The PDK used here is ASAP7 with modified .lib files: the timing, capacitance and power values were changed, while the .lef, .gds and wire RC files are unchanged. All results below are for the modified .lib, and differ from what the original PDK gives.

===== src/rtl/dram_arb.sv =====
// dram_arb: two-requester round-robin DRAM read arbiter with an in-order
// tag FIFO for read returns, plus an always-granted registered write path.
// Ports: clk/srstn; rd_req/rd_addr0/rd_addr1 -> rd_gnt/rd_valid/rd_data;
//   wr_req/wr_addr/wr_data -> wr_gnt; dram_en_rd/dram_addr_rd,
//   dram_valid/dram_data_rd, dram_en_wr/dram_addr_wr/dram_data_wr;
//   busy, err (sticky), perf_stall.
// Option: DRAM_ARB_PERF_EN enables the saturating read-stall counter.
module dram_arb #(
  parameter int DATA_WIDTH = 32,
  parameter int ADDR_WIDTH = 18,
  parameter int TAG_DEPTH  = 4
) (
  input  logic                  clk,
  input  logic                  srstn,
  input  logic [1:0]            rd_req,
  input  logic [ADDR_WIDTH-1:0] rd_addr0,
  input  logic [ADDR_WIDTH-1:0] rd_addr1,
  output logic [1:0]            rd_gnt,
  output logic [1:0]            rd_valid,
  output logic [DATA_WIDTH-1:0] rd_data,
  input  logic                  wr_req,
  input  logic [ADDR_WIDTH-1:0] wr_addr,
  input  logic [DATA_WIDTH-1:0] wr_data,
  output logic                  wr_gnt,
  output logic                  dram_en_rd,
  output logic [ADDR_WIDTH-1:0] dram_addr_rd,
  input  logic                  dram_valid,
  input  logic [DATA_WIDTH-1:0] dram_data_rd,
  output logic                  dram_en_wr,
  output logic [ADDR_WIDTH-1:0] dram_addr_wr,
  output logic [DATA_WIDTH-1:0] dram_data_wr,
  output logic                  busy,
  output logic                  err,
  output logic [15:0]           perf_stall
);

  localparam int PW =
    (TAG_DEPTH > 1) ? $clog2(TAG_DEPTH) : 1;
  localparam int CW = $clog2(TAG_DEPTH) + 1;

  logic [TAG_DEPTH-1:0] tag_q;
  logic [PW-1:0]        wr_ptr;
  logic [PW-1:0]        rd_ptr;
  logic [CW-1:0]        count;
  logic                 last;

  logic full;
  logic empty;
  logic can_gnt;
  logic push;
  logic pop;
  logic gnt_id;
  logic head_id;
  logic err_set;

  assign full  = (count == CW'(TAG_DEPTH));
  assign empty = (count == '0);

  // A full FIFO may still grant when a return frees a slot this cycle.
  assign can_gnt = srstn & (~full | dram_valid);

  always_comb begin
    rd_gnt = 2'b00;
    if (can_gnt) begin
      unique case (rd_req)
        2'b01:   rd_gnt = 2'b01;
        2'b10:   rd_gnt = 2'b10;
        2'b11:   rd_gnt = last ? 2'b01 : 2'b10;
        default: rd_gnt = 2'b00;
      endcase
    end
  end

  assign push   = |rd_gnt;
  assign gnt_id = rd_gnt[1];

  // With an empty FIFO a same-cycle push is returned straight through.
  assign head_id = empty ? gnt_id : tag_q[rd_ptr];
  assign pop     = srstn & dram_valid & (~empty | push);
  assign err_set = srstn & dram_valid & empty & ~push;

  always_comb begin
    rd_valid = 2'b00;
    if (pop) begin
      rd_valid = head_id ? 2'b10 : 2'b01;
    end
  end

  assign rd_data = srstn ? dram_data_rd : '0;
  assign wr_gnt  = wr_req;
  assign busy    = ~empty | dram_en_rd | dram_en_wr;

  always_ff @(posedge clk or negedge srstn) begin
    if (!srstn) begin
      tag_q  <= '0;
      wr_ptr <= '0;
      rd_ptr <= '0;
      count  <= '0;
      last   <= 1'b1;
      err    <= 1'b0;
    end else begin
      if (push) begin
        tag_q[wr_ptr] <= gnt_id;
        wr_ptr        <= wr_ptr + PW'(1);
        last          <= gnt_id;
      end
      if (pop) begin
        rd_ptr <= rd_ptr + PW'(1);
      end
      unique case ({push, pop})
        2'b10:   count <= count + CW'(1);
        2'b01:   count <= count - CW'(1);
        default: count <= count;
      endcase
      if (err_set) begin
        err <= 1'b1;
      end
    end
  end

  always_ff @(posedge clk or negedge srstn) begin
    if (!srstn) begin
      dram_en_rd   <= 1'b0;
      dram_addr_rd <= '0;
    end else begin
      dram_en_rd <= push;
      if (push) begin
        dram_addr_rd <= gnt_id ? rd_addr1 : rd_addr0;
      end
    end
  end

  always_ff @(posedge clk or negedge srstn) begin
    if (!srstn) begin
      dram_en_wr   <= 1'b0;
      dram_addr_wr <= '0;
      dram_data_wr <= '0;
    end else begin
      dram_en_wr <= wr_req;
      if (wr_req) begin
        dram_addr_wr <= wr_addr;
        dram_data_wr <= wr_data;
      end
    end
  end

`ifdef DRAM_ARB_PERF_EN
  always_ff @(posedge clk or negedge srstn) begin
    if (!srstn) begin
      perf_stall <= '0;
    end else if ((|rd_req) && !push &&
                 (perf_stall != 16'hFFFF)) begin
      perf_stall <= perf_stall + 16'd1;
    end
  end
`else
  assign perf_stall = '0;
`endif

endmodule


===== config.mk =====
export PLATFORM = asap7
export DESIGN_NAME = dram_arb
export DESIGN_NICKNAME = d
export VERILOG_FILES = /design/src/rtl/dram_arb.sv
export SDC_FILE = /design/constraint.sdc
export NUM_CORES = 1
export LEC_CHECK = 0
export BC_NLDM_LIB_FILES = /design/modified/asap7sc7p5t_AO_RVT_FF_nldm_211120.lib /design/modified/asap7sc7p5t_INVBUF_RVT_FF_nldm_220122.lib /design/modified/asap7sc7p5t_OA_RVT_FF_nldm_211120.lib /design/modified/asap7sc7p5t_SIMPLE_RVT_FF_nldm_211120.lib /design/modified/asap7sc7p5t_SEQ_RVT_FF_nldm_220123.lib
export BUFFER_PORTS_ARGS = -buffer_cell BUFx4_ASAP7_75t_R
export CORE_ASPECT_RATIO = 0.75
export CORE_MARGIN = 2
export CORE_UTILIZATION = 35
export CORNER = BC
export CTS_BUF_LIST = BUFx2_ASAP7_75t_R
export DETAILED_ROUTE_END_ITERATION = 12
export PLACE_DENSITY = 0.62
export SLEW_MARGIN = 30
export SYNTH_ARGS = -nofsm -noshare
export SYNTH_HDL_FRONTEND = slang
export SYNTH_SLANG_ARGS = --single-unit

===== constraint.sdc =====
# times in ps, capacitances in fF
create_clock -name clk -period 210 [get_ports clk]
set_input_delay 21 -clock clk [delete_from_list [all_inputs] [get_ports clk]]
set_output_delay 21 -clock clk [all_outputs]
set_load 0.5 [all_outputs]

===== asap7_excerpts/config.mk =====
# From asap7/config.mk (excerpt)
# A value set with ?= is a default, which the design's own settings replace.
export DONT_USE_CELLS          = *x1p*_ASAP7* *xp*_ASAP7*
export DONT_USE_CELLS          += SDF* ICG*
export IO_PLACER_H             ?= M4
export IO_PLACER_V             ?= M5
export PLACE_DENSITY ?= 0.60
export MIN_ROUTING_LAYER       ?= M2
export MIN_CLK_ROUTING_LAYER   ?= M4
export MAX_ROUTING_LAYER       ?= M7

===== asap7_excerpts/tech.lef =====
# From asap7/lef/asap7_tech_1x_201209.lef (excerpt)
LAYER M2
  TYPE ROUTING ;
  DIRECTION HORIZONTAL ;
  WIDTH 0.018 ;
  PITCH 0.045 0.036 ;
END M2
LAYER M3
  TYPE ROUTING ;
  DIRECTION VERTICAL ;
  PITCH 0.036 ;
  WIDTH 0.018 ;
END M3
LAYER M4
  TYPE ROUTING ;
  DIRECTION HORIZONTAL ;
  PITCH 0.048 ;
  WIDTH 0.024 ;
END M4
LAYER M5
  TYPE ROUTING ;
  DIRECTION VERTICAL ;
  PITCH 0.048 ;
  WIDTH 0.024 ;
END M5
LAYER M6
  TYPE ROUTING ;
  DIRECTION HORIZONTAL ;
  PITCH 0.064 ;
  WIDTH 0.032 ;
END M6
LAYER M7
  TYPE ROUTING ;
  DIRECTION VERTICAL ;
  PITCH 0.064 ;
  WIDTH 0.032 ;
  TYPE ROUTING ;
  DIRECTION VERTICAL ;
END M7
# From asap7/lef/asap7sc7p5t_28_R_1x_220121a.lef (excerpt)
SITE asap7sc7p5t
  CLASS CORE ;
  SIZE 0.054 BY 0.270 ;
END asap7sc7p5t

===== asap7_excerpts/setRC.tcl =====
# From asap7/setRC.tcl (excerpt)
# Resistance in kohm and capacitance in fF, per um of wire. Final timing uses extracted values instead.
set_layer_rc -layer M2 -resistance 4.62311E-02 -capacitance 1.84542E-01
set_layer_rc -layer M3 -resistance 3.63251E-02 -capacitance 1.53955E-01
set_layer_rc -layer M4 -resistance 2.03083E-02 -capacitance 1.89434E-01
set_layer_rc -layer M5 -resistance 1.93005E-02 -capacitance 1.71593E-01
set_layer_rc -layer M6 -resistance 1.18619E-02 -capacitance 1.76146E-01
set_layer_rc -layer M7 -resistance 1.25311E-02 -capacitance 1.47030E-01
set_wire_rc -signal -resistance 3.23151E-02 -capacitance 1.73323E-01
set_wire_rc -clock -resistance 5.13971E-02 -capacitance 1.44549E-01

===== asap7_excerpts/modified/cells.lib =====
/* modified .lib: these are not the original PDK's values */
/* Excerpt of the modified library that the flow read. It holds, for a selection of cell families,
   the type with the most total area after synthesis (run 1). It also covers part of the worst setup
   path after layout (run 1). Delay tables are given for some arcs of that path, cut to the rows and
   columns near its slews and loads. Where several tables fit an arc's edges, the slowest sets its
   delay; tables that set no delay on this path are left out. Further tables are examples, with
   their first few index points only. Units and nominal conditions, the same in each file, are given
   once. Everything else is left out. */
/* /design/modified/asap7sc7p5t_AO_RVT_FF_nldm_211120.lib (modified) */
library (asap7sc7p5t_AO_RVT_FF_nldm_211120) {
  delay_model : table_lookup;
  capacitive_load_unit (1,ff);
  leakage_power_unit : "1pW";
  time_unit : "1ps";
  voltage_unit : "1V";
  input_threshold_pct_fall : 50;
  input_threshold_pct_rise : 50;
  nom_voltage : 0.77;
  output_threshold_pct_fall : 50;
  output_threshold_pct_rise : 50;
  slew_lower_threshold_pct_fall : 10;
  slew_lower_threshold_pct_rise : 10;
  slew_upper_threshold_pct_fall : 90;
  slew_upper_threshold_pct_rise : 90;
  lu_table_template (delay_template_7x7_x1) {
    variable_1 : input_net_transition;
    variable_2 : total_output_net_capacitance;
  }
  power_lut_template (power_template_7x7_x1) {
    variable_1 : input_transition_time;
    variable_2 : total_output_net_capacitance;
  }
  cell (AO21x1_ASAP7_75t_R) {
    area : 0.08748;
    leakage_power () {
      value : 81.1949;
    }
    pin (Y) {
      direction : output;
      function : "(A1 * A2) + (B)";
      timing () {
        related_pin : "A1";
        timing_sense : positive_unate;
        timing_type : combinational;
        cell_rise (delay_template_7x7_x1) {
          index_1 ("5, 10");
          index_2 ("0.72, 1.44, 2.88");
          values ( \
            "9.22912, 10.9317, 13.9813", \
            "9.88627, 11.5916, 14.6372" \
          );
        }
      }
      internal_power () {
        related_pin : "B";
        when : "(!A1 * !A2)";
        rise_power (power_template_7x7_x1) {
          index_1 ("5, 10, 20");
          index_2 ("0.72, 1.44, 2.88");
          values ( \
            "0.0834572, 0.0873834, 0.0907883", \
            "0.0794499, 0.0826807, 0.0862049", \
            "0.0771036, 0.0800322, 0.083754" \
          );
        }
      }
    }
    pin (A1) {
      direction : input;
      capacitance : 0.620008;
      rise_capacitance : 0.620008;
      fall_capacitance : 0.611597;
    }
    pin (A2) {
      direction : input;
      capacitance : 0.634173;
      rise_capacitance : 0.634173;
      fall_capacitance : 0.634001;
    }
    pin (B) {
      direction : input;
      capacitance : 0.634463;
      rise_capacitance : 0.626818;
      fall_capacitance : 0.634463;
    }
  }
}
/* /design/modified/asap7sc7p5t_INVBUF_RVT_FF_nldm_220122.lib (modified) */
library (asap7sc7p5t_INVBUF_RVT_FF_nldm_211120) {
  lu_table_template (delay_template_7x7_x1) {
    variable_1 : input_net_transition;
    variable_2 : total_output_net_capacitance;
  }
  cell (BUFx2_ASAP7_75t_R) {
    area : 0.0729;
    leakage_power () {
      value : 95.6765;
    }
    pin (Y) {
      direction : output;
      function : "A";
    }
    pin (A) {
      direction : input;
      capacitance : 0.530879;
      rise_capacitance : 0.530879;
      fall_capacitance : 0.53057;
    }
  }
  cell (BUFx4f_ASAP7_75t_R) {
    area : 0.11664;
    pin (Y) {
      direction : output;
      function : "A";
      timing () {
        related_pin : "A";
        timing_sense : positive_unate;
        timing_type : combinational;
        cell_fall (delay_template_7x7_x1) {
          index_1 ("5, 10");
          index_2 ("2.88, 5.76");
          values ( \
            "14.8702, 17.4072", \
            "16.8261, 19.3694" \
          );
        }
      }
    }
    pin (A) {
      direction : input;
      capacitance : 1.00275;
      rise_capacitance : 1.00275;
      fall_capacitance : 1.00224;
    }
  }
  cell (INVx1_ASAP7_75t_R) {
    area : 0.04374;
    leakage_power () {
      value : 21.2005;
    }
    pin (Y) {
      direction : output;
      function : "!A";
      timing () {
        related_pin : "A";
        timing_sense : negative_unate;
        timing_type : combinational;
        cell_rise (delay_template_7x7_x1) {
          index_1 ("5, 10, 20");
          index_2 ("0.72, 1.44, 2.88");
          values ( \
            "5.40546, 7.46082, 11.4855", \
            "6.94372, 9.21103, 13.2176", \
            "9.12066, 12.1323, 16.878" \
          );
        }
      }
    }
    pin (A) {
      direction : input;
      capacitance : 0.74525;
      rise_capacitance : 0.745209;
      fall_capacitance : 0.74525;
    }
  }
}
/* /design/modified/asap7sc7p5t_OA_RVT_FF_nldm_211120.lib (modified) */
library (asap7sc7p5t_OA_RVT_FF_nldm_211120) {
  lu_table_template (delay_template_7x7_x1) {
    variable_1 : input_net_transition;
    variable_2 : total_output_net_capacitance;
  }
  cell (OA211x2_ASAP7_75t_R) {
    area : 0.11664;
    leakage_power () {
      value : 76.909;
    }
    pin (Y) {
      direction : output;
      function : "(A1 * B * C) + (A2 * B * C)";
      timing () {
        related_pin : "C";
        timing_sense : positive_unate;
        timing_type : combinational;
        when : "(A1 * A2 * B)";
        cell_fall (delay_template_7x7_x1) {
          index_1 ("10, 20, 40");
          index_2 ("1.44, 2.88");
          values ( \
            "24.0833, 26.5342", \
            "26.8391, 29.2941", \
            "32.7986, 35.2553" \
          );
        }
      }
    }
    pin (A1) {
      direction : input;
      capacitance : 0.595283;
      rise_capacitance : 0.590303;
      fall_capacitance : 0.595283;
    }
    pin (A2) {
      direction : input;
      capacitance : 0.627461;
      rise_capacitance : 0.627074;
      fall_capacitance : 0.627461;
    }
    pin (B) {
      direction : input;
      capacitance : 0.480719;
      rise_capacitance : 0.480719;
      fall_capacitance : 0.47332;
    }
    pin (C) {
      direction : input;
      capacitance : 0.491987;
      rise_capacitance : 0.491987;
      fall_capacitance : 0.483056;
    }
  }
}
/* /design/modified/asap7sc7p5t_SIMPLE_RVT_FF_nldm_211120.lib (modified) */
library (asap7sc7p5t_SIMPLE_RVT_FF_nldm_250407) {
  lu_table_template (delay_template_7x7) {
    variable_1 : input_net_transition;
    variable_2 : total_output_net_capacitance;
  }
  power_lut_template (power_template_7x7) {
    variable_1 : input_transition_time;
    variable_2 : total_output_net_capacitance;
  }
  cell (AND2x2_ASAP7_75t_R) {
    area : 0.08748;
    cell_leakage_power : 60.3171;
    leakage_power () {
      value : 60.3171;
    }
    pin (Y) {
      direction : output;
      function : "(A * B)";
    }
    pin (A) {
      direction : input;
      capacitance : 0.571182;
      rise_capacitance : 0.571182;
      fall_capacitance : 0.559778;
    }
    pin (B) {
      direction : input;
      capacitance : 0.582781;
      rise_capacitance : 0.5819;
      fall_capacitance : 0.582781;
    }
  }
  cell (AND3x1_ASAP7_75t_R) {
    area : 0.08748;
    pin (Y) {
      direction : output;
      function : "(A * B * C)";
      timing () {
        related_pin : "B";
        timing_sense : positive_unate;
        timing_type : combinational;
        cell_fall (delay_template_7x7) {
          index_1 ("10, 20");
          index_2 ("0.72, 1.44");
          values ( \
            "12.9945, 14.9994", \
            "15.7707, 17.8255" \
          );
        }
      }
    }
    pin (A) {
      direction : input;
      capacitance : 0.659855;
      rise_capacitance : 0.658946;
      fall_capacitance : 0.659855;
    }
    pin (B) {
      direction : input;
      capacitance : 0.618571;
      rise_capacitance : 0.618571;
      fall_capacitance : 0.607289;
    }
    pin (C) {
      direction : input;
      capacitance : 0.651871;
      rise_capacitance : 0.651871;
      fall_capacitance : 0.639813;
    }
  }
  cell (NAND2x1_ASAP7_75t_R) {
    area : 0.08748;
    cell_leakage_power : 72.2926;
    leakage_power () {
      value : 72.2926;
    }
    pin (Y) {
      direction : output;
      function : "(!A) + (!B)";
      timing () {
        related_pin : "A";
        timing_sense : negative_unate;
        timing_type : combinational;
        cell_fall (delay_template_7x7) {
          index_1 ("20, 40, 80");
          index_2 ("0.72, 1.44");
          values ( \
            "9.53918, 11.9403", \
            "11.1803, 14.2391", \
            "12.4413, 16.5829" \
          );
        }
      }
    }
    pin (A) {
      direction : input;
      capacitance : 0.960292;
      rise_capacitance : 0.960292;
      fall_capacitance : 0.930326;
    }
    pin (B) {
      direction : input;
      capacitance : 0.961689;
      rise_capacitance : 0.960257;
      fall_capacitance : 0.961689;
    }
  }
  cell (NOR2x1_ASAP7_75t_R) {
    area : 0.08748;
    cell_leakage_power : 48.1665;
    leakage_power () {
      value : 48.1665;
    }
    pin (Y) {
      direction : output;
      function : "(!A * !B)";
      timing () {
        related_pin : "A";
        timing_sense : negative_unate;
        timing_type : combinational;
        cell_rise (delay_template_7x7) {
          index_1 ("5, 10, 20");
          index_2 ("0.72, 1.44, 2.88");
          values ( \
            "5.90341, 7.54702, 10.7617", \
            "6.96379, 8.65986, 11.8906", \
            "8.3299, 10.3521, 13.942" \
          );
        }
      }
      internal_power () {
        related_pin : "B";
        rise_power (power_template_7x7) {
          index_1 ("5, 10");
          index_2 ("0.72, 1.44, 2.88");
          values ( \
            "0.297216, 0.304085, 0.309609", \
            "0.28958, 0.295276, 0.302782" \
          );
        }
      }
    }
    pin (A) {
      direction : input;
      capacitance : 1.07855;
      rise_capacitance : 1.04222;
      fall_capacitance : 1.07855;
    }
    pin (B) {
      direction : input;
      capacitance : 1.09315;
      rise_capacitance : 1.09315;
      fall_capacitance : 1.09121;
    }
  }
  cell (OR3x1_ASAP7_75t_R) {
    area : 0.08748;
    cell_leakage_power : 95.3768;
    leakage_power () {
      value : 95.3768;
    }
    pin (Y) {
      direction : output;
      function : "(A) + (B) + (C)";
      timing () {
        related_pin : "B";
        timing_sense : positive_unate;
        timing_type : combinational;
        cell_fall (delay_template_7x7) {
          index_1 ("5, 10");
          index_2 ("2.88, 5.76, 11.52");
          values ( \
            "24.2169, 31.0856, 43.8071", \
            "25.1897, 32.0684, 44.7919" \
          );
        }
      }
    }
    pin (A) {
      direction : input;
      capacitance : 0.751749;
      rise_capacitance : 0.751749;
      fall_capacitance : 0.750337;
    }
    pin (B) {
      direction : input;
      capacitance : 0.705165;
      rise_capacitance : 0.691679;
      fall_capacitance : 0.705165;
    }
    pin (C) {
      direction : input;
      capacitance : 0.743208;
      rise_capacitance : 0.728137;
      fall_capacitance : 0.743208;
    }
  }
  cell (TIEHIx1_ASAP7_75t_R) {
    area : 0.04374;
    cell_leakage_power : 0.916737;
    leakage_power () {
      value : 0.916737;
    }
    pin (H) {
      direction : output;
      function : "1";
    }
  }
  cell (XNOR2x2_ASAP7_75t_R) {
    area : 0.16038;
    cell_leakage_power : 135.841;
    leakage_power () {
      value : 135.841;
    }
    pin (Y) {
      direction : output;
      function : "(A * B) + (!A * !B)";
      timing () {
        related_pin : "A";
        timing_sense : non_unate;
        timing_type : combinational;
        cell_rise (delay_template_7x7) {
          index_1 ("5, 10");
          index_2 ("1.44, 2.88");
          values ( \
            "19.2838, 21.3925", \
            "20.3584, 22.4721" \
          );
        }
      }
    }
    pin (A) {
      direction : input;
      capacitance : 0.930726;
      rise_capacitance : 0.925214;
      fall_capacitance : 0.930726;
    }
    pin (B) {
      direction : input;
      capacitance : 0.872332;
      rise_capacitance : 0.872332;
      fall_capacitance : 0.789667;
    }
  }
}
/* /design/modified/asap7sc7p5t_SEQ_RVT_FF_nldm_220123.lib (modified) */
library (asap7sc7p5t_SEQ_RVT_FF_nldm_220123) {
  lu_table_template (delay_template_7x7) {
    variable_1 : input_net_transition;
    variable_2 : total_output_net_capacitance;
  }
  power_lut_template (passive_power_template_7x1) {
    variable_1 : input_transition_time;
  }
  cell (DFFASRHQNx1_ASAP7_75t_R) {
    area : 0.37908;
    leakage_power () {
      value : 146.817;
    }
    pin (QN) {
      direction : output;
      function : "IQN";
      timing () {
        related_pin : "CLK";
        timing_sense : non_unate;
        timing_type : rising_edge;
        cell_rise (delay_template_7x7) {
          index_1 ("10, 20, 40");
          index_2 ("2.88, 5.76, 11.52");
          values ( \
            "37.3101, 44.8573, 57.7273", \
            "39.4221, 46.9717, 59.8368", \
            "42.4861, 50.0352, 62.8951" \
          );
        }
      }
    }
    pin (CLK) {
      direction : input;
      capacitance : 0.538373;
      rise_capacitance : 0.538373;
      fall_capacitance : 0.538165;
      internal_power () {
        when : "(!D * !RESETN * !SETN * !QN)";
        rise_power (passive_power_template_7x1) {
          index_1 ("5, 10");
          values ( \
            "0.230805, 0.227465" \
          );
        }
      }
    }
    pin (D) {
      direction : input;
      capacitance : 0.667069;
      rise_capacitance : 0.667069;
      fall_capacitance : 0.663947;
    }
    pin (RESETN) {
      direction : input;
      capacitance : 0.859113;
      rise_capacitance : 0.859113;
      fall_capacitance : 0.856324;
    }
    pin (SETN) {
      direction : input;
      capacitance : 1.24597;
      rise_capacitance : 1.24346;
      fall_capacitance : 1.24597;
    }
    ff (IQN,IQNN) {
      clear : "!SETN";
      clocked_on : "CLK";
      next_state : "!D";
      preset : "!RESETN";
    }
  }
}

(results with the modified .lib)
; ---- Use of the excerpt's cells after synthesis (run 1)
[synth_cells_by_type]
columns = cell, count, total_area_um2
row1 = DFFASRHQNx1, 83, 31.464
row2 = AO21x1, 71, 6.211
row3 = NOR2x1, 52, 4.549
row4 = INVx1, 85, 3.718
row5 = AND2x2, 35, 3.062
row6 = BUFx2, 42, 3.062
row7 = OA211x2, 22, 2.566
row8 = NAND2x1, 25, 2.187
row9 = AND3x1, 6, 0.525
row10 = XNOR2x2, 3, 0.481
row11 = OR3x1, 5, 0.437
row12 = TIEHIx1, 1, 0.044
row13 = types not in the excerpt (14), 52, 5.584
row14 = total, 482, 63.890

; ---- Cell delays on the worst setup path of the routed design (run 1)
; With extracted wires. A load is pins plus wire; the timer also models wire resistance, so a delay can differ from the table's value at that load.
[layout_path_start]
path_type = flip-flop to output port
launch_clock_arrival_ps = 59.4
[layout_arcs]
columns = cell, arc, edge_in_out, wire_delay_in_ps, input_slew_ps, fanout, output_load_fF, arc_delay_ps
row1 = DFFASRHQNx1, CLK->QN, rise->rise, 0.0, 39.0, 5, 4.16, 45.6
row2 = NAND2x1, A->Y, rise->fall, 0.3, 28.0, 1, 0.57, 9.6
row3 = OA211x2, C->Y, fall->fall, 0.0, 10.9, 1, 0.87, 23.3
row4 = OR3x1, B->Y, fall->fall, 0.1, 8.1, 2, 3.00, 24.8
row5 = AND3x1, B->Y, fall->fall, 0.7, 19.2, 1, 1.10, 16.6
row6 = BUFx4f, A->Y, fall->fall, 0.1, 8.5, 1, 1.24, 14.7
[layout_path_end]
arrival_time_ps = 195.4
t_required_ps = 189.0
slack_ps = -6.4

(results with the modified .lib)
==> run summary, run 1 <==
Status: complete, but fails checks
Violated checks: setup timing
GRT Overall Usage: 7.79%
Synth Flop Type: DFFASRHQNx1
Final instance area: 106 um^2
Synth top area cells: DFFASRHQNx1 (49%), AO21x1 (9.7%), NOR2x1 (7.1%)
Share of cells above drive strength 1: 54.2%
PD cells: 13400 nW/um^2
Gate count after technology mapping: 482
Hold WS: 5.97 ps
Drt first pass iters: 4
Crit path time final: 216 ps
DP Area: 91.5 um^2
Critical path origin: rd_ptr[0]
Final WL: 2.08 mm
Fin cells: 1049
Final clock skew: 4.52 ps
H-Tree Depth: 3
Largest net degree at the start of global routing: 70
Reg clk slew, reported paths: 39 ps
Slew headroom: 53.7%
Final period util: 103%
Dpl cells: 856
Vias per cell: 5.75
R2r setup slk: 24 ps
First-pass GRT wire length: 3.07 mm
Leak Pwr: 53.0 nW
Global route hottest layer: M2
Core ar.: 176 um^2
Fmax: 4620 MHz
Ant. Diodes: 0
Reg-to-reg startpoint: count[1]
CTS sink count: 83
Num ports: 249
Top cell type by total area after synthesis: DFFASRHQNx1
Maximum fanout along the worst path: 5
DR DRC count: 0
TritonCTS Buffers: 9
Routability cong.: 0.550
Die Y: 15.7 um
WP data arrival: 195 ps
CTS tree: built
Critical path destination: rd_valid[1]
Data required, critical path: 189 ps
Vias in the first global route: 5498
CTS Root Buffer Type: BUFx2
Synth warn: 1
Fin. max-slew vios: 0
Synthesized cell area: 63.9 um^2
RSZ-0062 raised after global routing: yes
Die area: 308 um^2
Setup ws final: -6.42 ps
Synth cell types: 26
Synth top area share: 49.2%
R2R Path End: dram_addr_rd[14]
M3 Use GR: 13.1%
Worst hold-check path type: input port to flop
Post-synth ARST share: 100%
Rows: 42
Cell with the most instances after synthesis: INVx1
Routed length per instance: 1.98 um
Post-DP HPWL: 1.57 mm
IO Port Bufs: 232
Layout Utilization: 60.3%
Worst VDD drop: 4.72 mV
Fin. Hold Viols: 0
Setup CP Type: flop to output pin
Worst Tran Pin Value: 148 ps
Setup Viol. Count Final: 1
Grt M4 use: 6.05%
M2 usage: 16.6%
Initial DRC count: 115
Seq/Total Area, Yosys: 49.2%
Die Wd: 19.6 um
Critical path endpoint category: output pin
Max-cap viol count: 0
Remaining antenna violation count: 0
Syn Area/Cell: 0.133 um^2
Crit start category: flop
Worst r2r path cells: 6
Initial core utilization: 36.4%
Area Overhead vs Synth: 66.0%
Total gr overflow: 0
Nets: 1084
Worst skew pair latency: 60 ps
Vias after detailed routing: 6032
Synth cell count leaders: INVx1 (85), DFFASRHQNx1 (83), AO21x1 (71)
Clk buf depth: 2
FF+latch count, synth: 83
-- cells in the final DEF (no fill, tap or decap), types with 6 or more instances in the layout --
cell         synthesis  final
OA211x2             22     22
BUFx6f               3      6
TIELOx1              1     16
DFFASRHQNx1         83     83
NAND2x1             25     25
INVx1               85     86
NOR2x1              52     52
BUFx2               42    179
AND2x2              35     35
AO21x1              71     71
TIEHIx1              1     83
BUFx4                0    227
OA21x2              23     23
BUFx3                4     14
-- flip-flops by register name (all words and copies together), names as in the netlist --
signal / cells
dram_addr_wr: 18
dram_data_wr: 32
last: 1
count: 3
wr_ptr: 2
tag_q: 4
err: 1
dram_addr_rd: 18
dram_en_rd: 1
rd_ptr: 2
dram_en_wr: 1
-- cell families after synthesis --
logic type      share of synthesized area [%]
buf+inv                                  12.0
simple gates                             18.5
compound gates                           19.2
flops                                    49.2
xor+xnor                                 1.00
other cells                             0.137
-- routing by layer --
| metal | vias up | routed length, um |
|---|---|---|
| M6 | 0 | 0 |
| M1 | 2346 | - |
| M5 | 0 | 152 |
| M3 | 458 | 851 |
| M7 | - | 0 |
| M4 | 134 | 325 |
| M2 | 3094 | 746 |
-- cell type report --
type	count	area, um^2
tap	84	2.45
inverter	86	3.79
sequential	83	31.5
fill	932	69.7
timing repair buffer	419	37.9
multi-input combinational	262	24.8
clock buffer	9	0.656
tie	99	4.33
clock inverter	7	0.627
-- per-stage QoR --
step                power (mW)  worst slack (ps)  setup TNS (ps)
floorplan                0.885              48.7               0
global placement          1.06              32.2               0
detailed placement        1.07              30.5               0
CTS                       1.42             -9.75           -9.75
global route              1.49             -16.9           -26.3
finish                    1.42             -6.42           -6.42
-- how the worst min path moves through the flow --
stage	startpoint	end	slack [ps]	cells after the start
floorplan	srstn	last	0.9	0
global placement	tag_q[0]	tag_q[0]	31	1
detailed placement	tag_q[0]	tag_q[0]	31	1
CTS	wr_data[9]	dram_data_wr[9]	1	5
global route	rd_addr0[1]	dram_addr_rd[1]	0.009	4
finish	wr_data[23]	dram_data_wr[23]	6	4
-- report_power, final --
| group | internal [mW] | leakage (nW) | switching, mW | total (mW) |
|---|---|---|---|---|
| clock network | 0.0459 | 0.738 | 0.242 | 0.288 |
| logic | 0.280 | 44.8 | 0.310 | 0.590 |
| registers | 0.442 | 7.53 | 0.0966 | 0.539 |
| total | 0.768 | 53.0 | 0.648 | 1.42 |
-- worst max-delay path: stages, from the launching register on --
cell and delay [ps]:
DFFASRHQNx1 46, NAND2x1 10, OA211x2 23, OR3x1 25
AND3x1 17, BUFx4f 15
-- repair_timing --
item | in CTS | in global routing
resized for setup | 5 | 5
pin swaps | 5 | 5
hold buffers | 130 | 40
setup buffers | 7 | 0
endpoints found under the setup margin | 5 | 4
endpoints found under the hold margin | 90 | 40
Note: power is estimated with default switching activity, not from simulation.
==> inputs of run 2 (changes only) <==
--- a/config.mk
+++ b/config.mk
@@ -18,3 +18,4 @@
 export SYNTH_ARGS = -nofsm -noshare
 export SYNTH_HDL_FRONTEND = slang
 export SYNTH_SLANG_ARGS = --single-unit
+export TNS_END_PERCENT = 10
(results with the modified .lib)
==> run 2 against run 1 <==
Net effect:
- the flow still finishes with violations (setup timing)
- clock skew grew 0.085 ps
- total power fell by 0.21%
- sequential share of layout area about the same
- highest routed layer unchanged
- cell count is the same
- critical path depth up 1
- wire length is essentially flat
- maximum frequency is 0.56% higher
- critical endpoint unchanged
- worst hold slack better by 0.069 ps
- global-route usage unchanged
==> run summary, run 2 (synthesis results as in run 1) <==
Status: complete, but fails checks
Violated checks: setup timing
CTS Root Buffer Type: BUFx2
Fmax: 4650 MHz (+0.56%)
Worst hold-check path type: input port to flop
Sequential power share: 38.1% (about the same)
Routed length per instance: 1.98 um (about the same)
Rows: 42 (unchanged)
Fin. max-slew vios: 0 (unchanged)
PD cells: 13300 nW/um^2 (-0.13%)
Ant. Diodes: 0 (unchanged)
Die Wd: 19.6 um (unchanged)
Final WL: 2.08 mm (about the same)
Critical path endpoint category: output pin
Commonest non-fill, non-tap cell in the layout: BUFx4
Vias per cell: 5.78 (+0.55%)
TritonCTS Buffers: 9 (unchanged)
Data required, critical path: 189 ps (about the same)
GRT Overall Usage: 7.79% (unchanged)
Crit start category: flop
CTS tree: built
DR DRC count: 0 (unchanged)
FILL cells: 932 (unchanged)
Reg clk slew, reported paths: 39 ps (about the same)
RSZ-0062 raised after global routing: yes
Final Power: 1.41 mW (-0.21%)
Drt first pass iters: 4 (unchanged)
Worst skew pair latency: 59 ps (about the same)
CTS sink count: 83 (unchanged)
Core ar.: 176 um^2 (unchanged)
Leak Pwr: 52.9 nW (-0.31%)
Logic pwr share: 41.6% (about the same)
Routability cong.: 0.550 (unchanged)
Critical path origin: count[1]
WP data arrival: 194 ps (about the same)
Area Overhead vs Synth: 65.8% (about the same)
Post-DP HPWL: 1.57 mm (unchanged)
Reg with most FFs: dram_data_wr
Vias in the first global route: 5498 (unchanged)
HP Start: wr_data[23]
Setup Viol. Count Final: 2 (+1)
Maximum fanout along the worst path: 4 (-1)
Nets: 1084 (unchanged)
Switching share of total power: 45.7% (-0.046 points)
First-pass GRT wire length: 3.07 mm (unchanged)
Fin. Hold Viols: 0 (unchanged)
Initial core utilization: 36.4% (unchanged)
Die Y: 15.7 um (unchanged)
Share of cells above drive strength 1: 54.2% (unchanged)
Crit path time final: 215 ps (-1.19 ps)
Max reg flops: 32 (unchanged)
Internal: 767 uW (-0.13%)
Max-cap viol count: 0 (unchanged)
Fin cells: 1049 (unchanged)
IO Port Bufs: 232 (unchanged)
Die area: 308 um^2 (unchanged)
Worst VDD drop: 4.72 mV (about the same)
Num ports: 249 (unchanged)
Setup ws final: -5.22 ps (+1.19 ps)
Reg-to-reg startpoint: count[1]
Slew headroom: 53.0% (-0.65 points)
Total gr overflow: 0 (unchanged)
Initial DRC count: 117 (+1.7%)
Setup CP Type: flop to output pin
Net switching power: 646 uW (-0.31%)
Dpl cells: 856 (unchanged)
H-Tree Depth: 3 (unchanged)
Clk buf depth: 2 (unchanged)
Most frequent cells in the layout: BUFx4 (229), BUFx2 (179), INVx1 (86)
Largest net degree at the start of global routing: 70 (unchanged)
Clock power frac: 20.3% (about the same)
Top flop regs: dram_data_wr x32, dram_addr_rd x18, dram_addr_wr x18
Final clock skew: 4.61 ps (+0.0845 ps)
Worst Tran Pin Value: 150 ps (+2.09 ps)
Final period util: 102% (-0.57 points)
Vias after detailed routing: 6065 (+0.55%)
Remaining antenna violation count: 0 (unchanged)
## run 2: cell types whose count changed in the layout (fill, tap and decap cells not counted)
cell    before  now
BUFx6f       6    4
BUFx4      227  229
## run 2: power by group through the flow
stage | logic [mW] | registers (mW) | clock network (mW)
5_1_grt | 0.625 | 0.547 | 0.316
3_3_place_gp | 0.498 | 0.562 | 0
2_1_floorplan | 0.366 | 0.519 | 0
6_report | 0.588 | 0.538 | 0.287
3_5_place_dp | 0.504 | 0.563 | 0
4_1_cts | 0.579 | 0.538 | 0.298
## run 2: through the flow
stage	setup TNS (ps)	hold slack, ps	instance area (um^2)	setup WS (ps)	util, %
floorplan	0	0.882	68.1	48.7	-
global placement	0	30.7	91.5	32.2	52.0
detailed placement	0	30.6	91.5	30.5	52.0
CTS	-14.5	1.39	103	-9.75	58.6
global route	-35.3	0.00931	106	-16.7	60.3
finish	-5.66	6.04	106	-5.22	60.3
## run 2: path summary, 6_finish.rpt
path | endpoint | slack, ps | cells past startpoint
max | rd_valid[1] | -5 | 6
min | dram_data_wr[23] | 6 | 4
max reg2reg | dram_addr_rd[14] | 25 | 6
min reg2reg | tag_q[0] | 32 | 1
max in group asynchronous | dram_addr_wr[11] | 135 | 4
min in group asynchronous | count[2] | 17 | 4
## run 2: layout make-up
cell class	count	area [um^2]	share of cell area (%)
flip-flops and latches	83	31.5	29.7
clock inverters	7	0.627	0.592
tie cells	99	4.33	4.09
inverters	86	3.79	3.58
repair buffers	419	37.8	35.7
multi-input cells	262	24.8	23.4
well taps	84	2.45	2.31
clock buffers	9	0.656	0.619
## run 2: worst max-delay path, cell delays in order (launching register included)
cell and delay [ps]:
DFFASRHQNx1 42, BUFx3 20, AND2x4 14, AOI21x1 10
AO21x1 13, AND3x1 20, BUFx4f 15
## run 2: routing by layer
layer / routed length [um] / track usage, % / vias to the layer above
M5: 153 / 3.02 / 0
M6: 0 / 0 / 0
M1: - / - / 2346
M4: 326 / 6.05 / 134
M3: 850 / 13.1 / 469
M2: 748 / 16.6 / 3116
M7: 0 / 0 / -
## run 2: what timing repair did
item | 4_1_cts | 5_1_grt
endpoints found under the hold margin | 90 | 40
pin swaps | 2 | 4
gates resized for setup | 3 | 3
hold buffers | 130 | 40
setup buffers | 7 | 0
setup endpoints to repair | 5 | 4
==> inputs of run 3 (changes only) <==
--- a/config.mk
+++ b/config.mk
@@ -8,7 +8,7 @@
 export BC_NLDM_LIB_FILES = /design/modified/asap7sc7p5t_AO_RVT_FF_nldm_211120.lib /design/modified/asap7sc7p5t_INVBUF_RVT_FF_nldm_220122.lib /design/modified/asap7sc7p5t_OA_RVT_FF_nldm_211120.lib /design/modified/asap7sc7p5t_SIMPLE_RVT_FF_nldm_211120.lib /design/modified/asap7sc7p5t_SEQ_RVT_FF_nldm_220123.lib
 export BUFFER_PORTS_ARGS = -buffer_cell BUFx4_ASAP7_75t_R
 export CORE_ASPECT_RATIO = 0.75
-export CORE_MARGIN = 2
+export CORE_MARGIN = 2.5
 export CORE_UTILIZATION = 35
 export CORNER = BC
 export CTS_BUF_LIST = BUFx2_ASAP7_75t_R
(results with the modified .lib)
==> run 3 against run 2 <==
Net effect:
- the run still ends with setup timing unresolved
- flip-flop and latch count unchanged
- wire length up 1.8%
- via count down 4.6%
- critical path depth unchanged
- combinational power about the same
- clock power down 11%
- sequential power down 0.9%
- count of clock-buffer cells in the layout up 1
- clock skew up 0.92 ps
- cell count down 3.8%
- register-to-register slack better by 4 ps
- global-route usage down 0.51 points
==> run summary, run 3 (synthesis results as in run 1) <==
Status: complete, but fails checks
Violated checks: setup timing
Fin. max-slew vios: 0 (unchanged)
M2 usage: 14.9% (-1.7 points)
PD cells: 13300 nW/um^2 (about the same)
Area Overhead vs Synth: 60.9%
Crit start category: flop
Worst hold-check path type: input port to flop
Max-cap viol count: 0 (unchanged)
Global route hottest layer: M2
IO Port Bufs: 232 (unchanged)
Worst VDD drop: 4.88 mV (+3.5%)
M3 Use GR: 11.6% (-1.5 points)
Reg clk slew, reported paths: 37 ps (-2 ps)
Setup ws final: -3.28 ps (+1.95 ps)
WP data arrival: 192 ps (-2 ps)
Core ar.: 176 um^2 (+0.35%)
Fmax: 4690 MHz (+0.91%)
Initial core utilization: 36.2% (-0.13 points)
GRT Overall Usage: 7.28% (-0.51 points)
Leak Pwr: 50.9 nW (-3.8%)
Slew headroom: 50.2% (-2.8 points)
Worst skew pair latency: 58 ps (about the same)
Dpl cells: 855 (-0.12%)
Die Y: 16.7 um (+6.4%)
Fin. Hold Viols: 0 (unchanged)
Routed length per instance: 2.10 um (+5.8%)
Vias per cell: 5.73 (-0.84%)
Most frequent cells in the layout: BUFx4 (230), BUFx2 (141), INVx1 (85)
Nets: 1045 (-3.6%)
Routability cong.: 0.524 (-4.8%)
Commonest non-fill, non-tap cell in the layout: BUFx4
Setup CP Type: flop to output pin
Final period util: 102% (-0.93 points)
Num ports: 249 (unchanged)
Data required, critical path: 189 ps (about the same)
Drt first pass iters: 4 (unchanged)
First-pass GRT wire length: 3.18 mm (+3.6%)
Setup Viol. Count Final: 1 (-1)
H-Tree Depth: 3 (unchanged)
Ant. Diodes: 0 (unchanged)
CTS Root Buffer Type: BUFx2
Crit path time final: 213 ps (-1.95 ps)
CTS tree: built
Largest net degree at the start of global routing: 71 (+1.4%)
DR DRC count: 0 (unchanged)
Multi-input gate area: 24.7 um^2 (-0.41%)
Post-DP HPWL: 1.66 mm (+5.6%)
RSZ-0062 raised after global routing: yes
Remaining antenna violation count: 0 (unchanged)
CTS sink count: 83 (unchanged)
Total gr overflow: 0 (unchanged)
Worst Tran Pin Value: 159 ps (+8.91 ps)
Vias after detailed routing: 5785 (-4.6%)
Grt M4 use: 6.34% (+0.28 points)
Initial DRC count: 127 (+8.5%)
Die Wd: 20.6 um (+5.1%)
FILL cells: 932 (unchanged)
Die area: 344 um^2 (+12%)
Vias in the first global route: 5566 (+1.2%)
Register Area: 31.5 um^2 (unchanged)
Final WL: 2.12 mm (+1.8%)
Final Power: 1.37 mW (-2.9%)
Top flop regs: dram_data_wr x32, dram_addr_rd x18, dram_addr_wr x18
Fin cells: 1009 (-3.8%)
Rows: 42 (unchanged)
Maximum fanout along the worst path: 4 (unchanged)
Max reg flops: 32 (unchanged)
Clk buf depth: 2 (unchanged)
Reg with most FFs: dram_data_wr
Critical path endpoint category: output pin
Share of cells above drive strength 1: 52.3% (-1.9 points)
TritonCTS Buffers: 9 (unchanged)
Final clock skew: 5.52 ps (+0.915 ps)
==> run 3: where the power goes <==
group          total (mW)  leakage [nW]  internal [mW]  switching [mW]
Combinational       0.585          42.7          0.275           0.310
Sequential          0.533          7.53          0.442          0.0908
Clock               0.254         0.637         0.0399           0.214
==> run 3: metrics by stage <==
step	hold WS (ps)	instance area (um^2)	setup slack (ps)	setup TNS, ps	util (%)
floorplan	0.882	68.1	48.7	0	-
finish	6.35	103	-3.28	-3.28	58.3
global route	0.210	103	-14.3	-24.9	58.3
CTS	3.10	103	-6.28	-6.57	58.2
global placement	30.6	91.4	32.7	0	51.8
detailed placement	30.4	91.4	31.0	0	51.8
==> run 3: path summary, 6_finish.rpt <==
check / from / endpoint / slack, ps / cells after the start
min in group asynchronous: srstn / count[2] / 12 / 3
min: rd_addr0[3] / dram_addr_rd[3] / 6 / 4
max: count[0] / rd_valid[1] / -3 / 6
min reg2reg: tag_q[2] / tag_q[2] / 32 / 1
max reg2reg: count[0] / dram_addr_rd[12] / 29 / 6
max in group asynchronous: srstn / dram_addr_wr[5] / 88 / 4
==> run 3: repair_timing <==
item,4_1_cts,5_1_grt
setup buffers,7,1
endpoints found under the hold margin,83,1
endpoints found under the setup margin,5,4
pin swaps,3,3
resized for setup,2,1
gates cloned,0,0
hold buffers,130,1
==> run 3: layer usage <==
metal | wire length [um] | part of all wire, % | vias up
M3 | 806 | 38 | 454
M1 | - | - | 2267
M2 | 754 | 36 | 2932
M6 | 0 | 0 | 0
M4 | 378 | 18 | 130
M7 | 0 | 0 | -
M5 | 175 | 8.3 | 2
==> run 3: worst max-delay path, stage by stage, from the launching register on <==
cell	delay, ps
DFFASRHQNx1	40
BUFx3	20
AND2x4	14
AOI21x1	10
AO21x1	14
AND3x1	21
BUFx4f	15
==> run 3: final cells by class <==
| cell class | instances | area share (%) |
|---|---|---|
| tie cells | 99 | 4.21 |
| clock inverters | 5 | 0.355 |
| multi-input cells | 262 | 24.0 |
| repair buffers | 380 | 34.0 |
| inverters | 86 | 3.69 |
| well taps | 84 | 2.38 |
| flip-flops and latches | 83 | 30.6 |
| clock buffers | 10 | 0.709 |
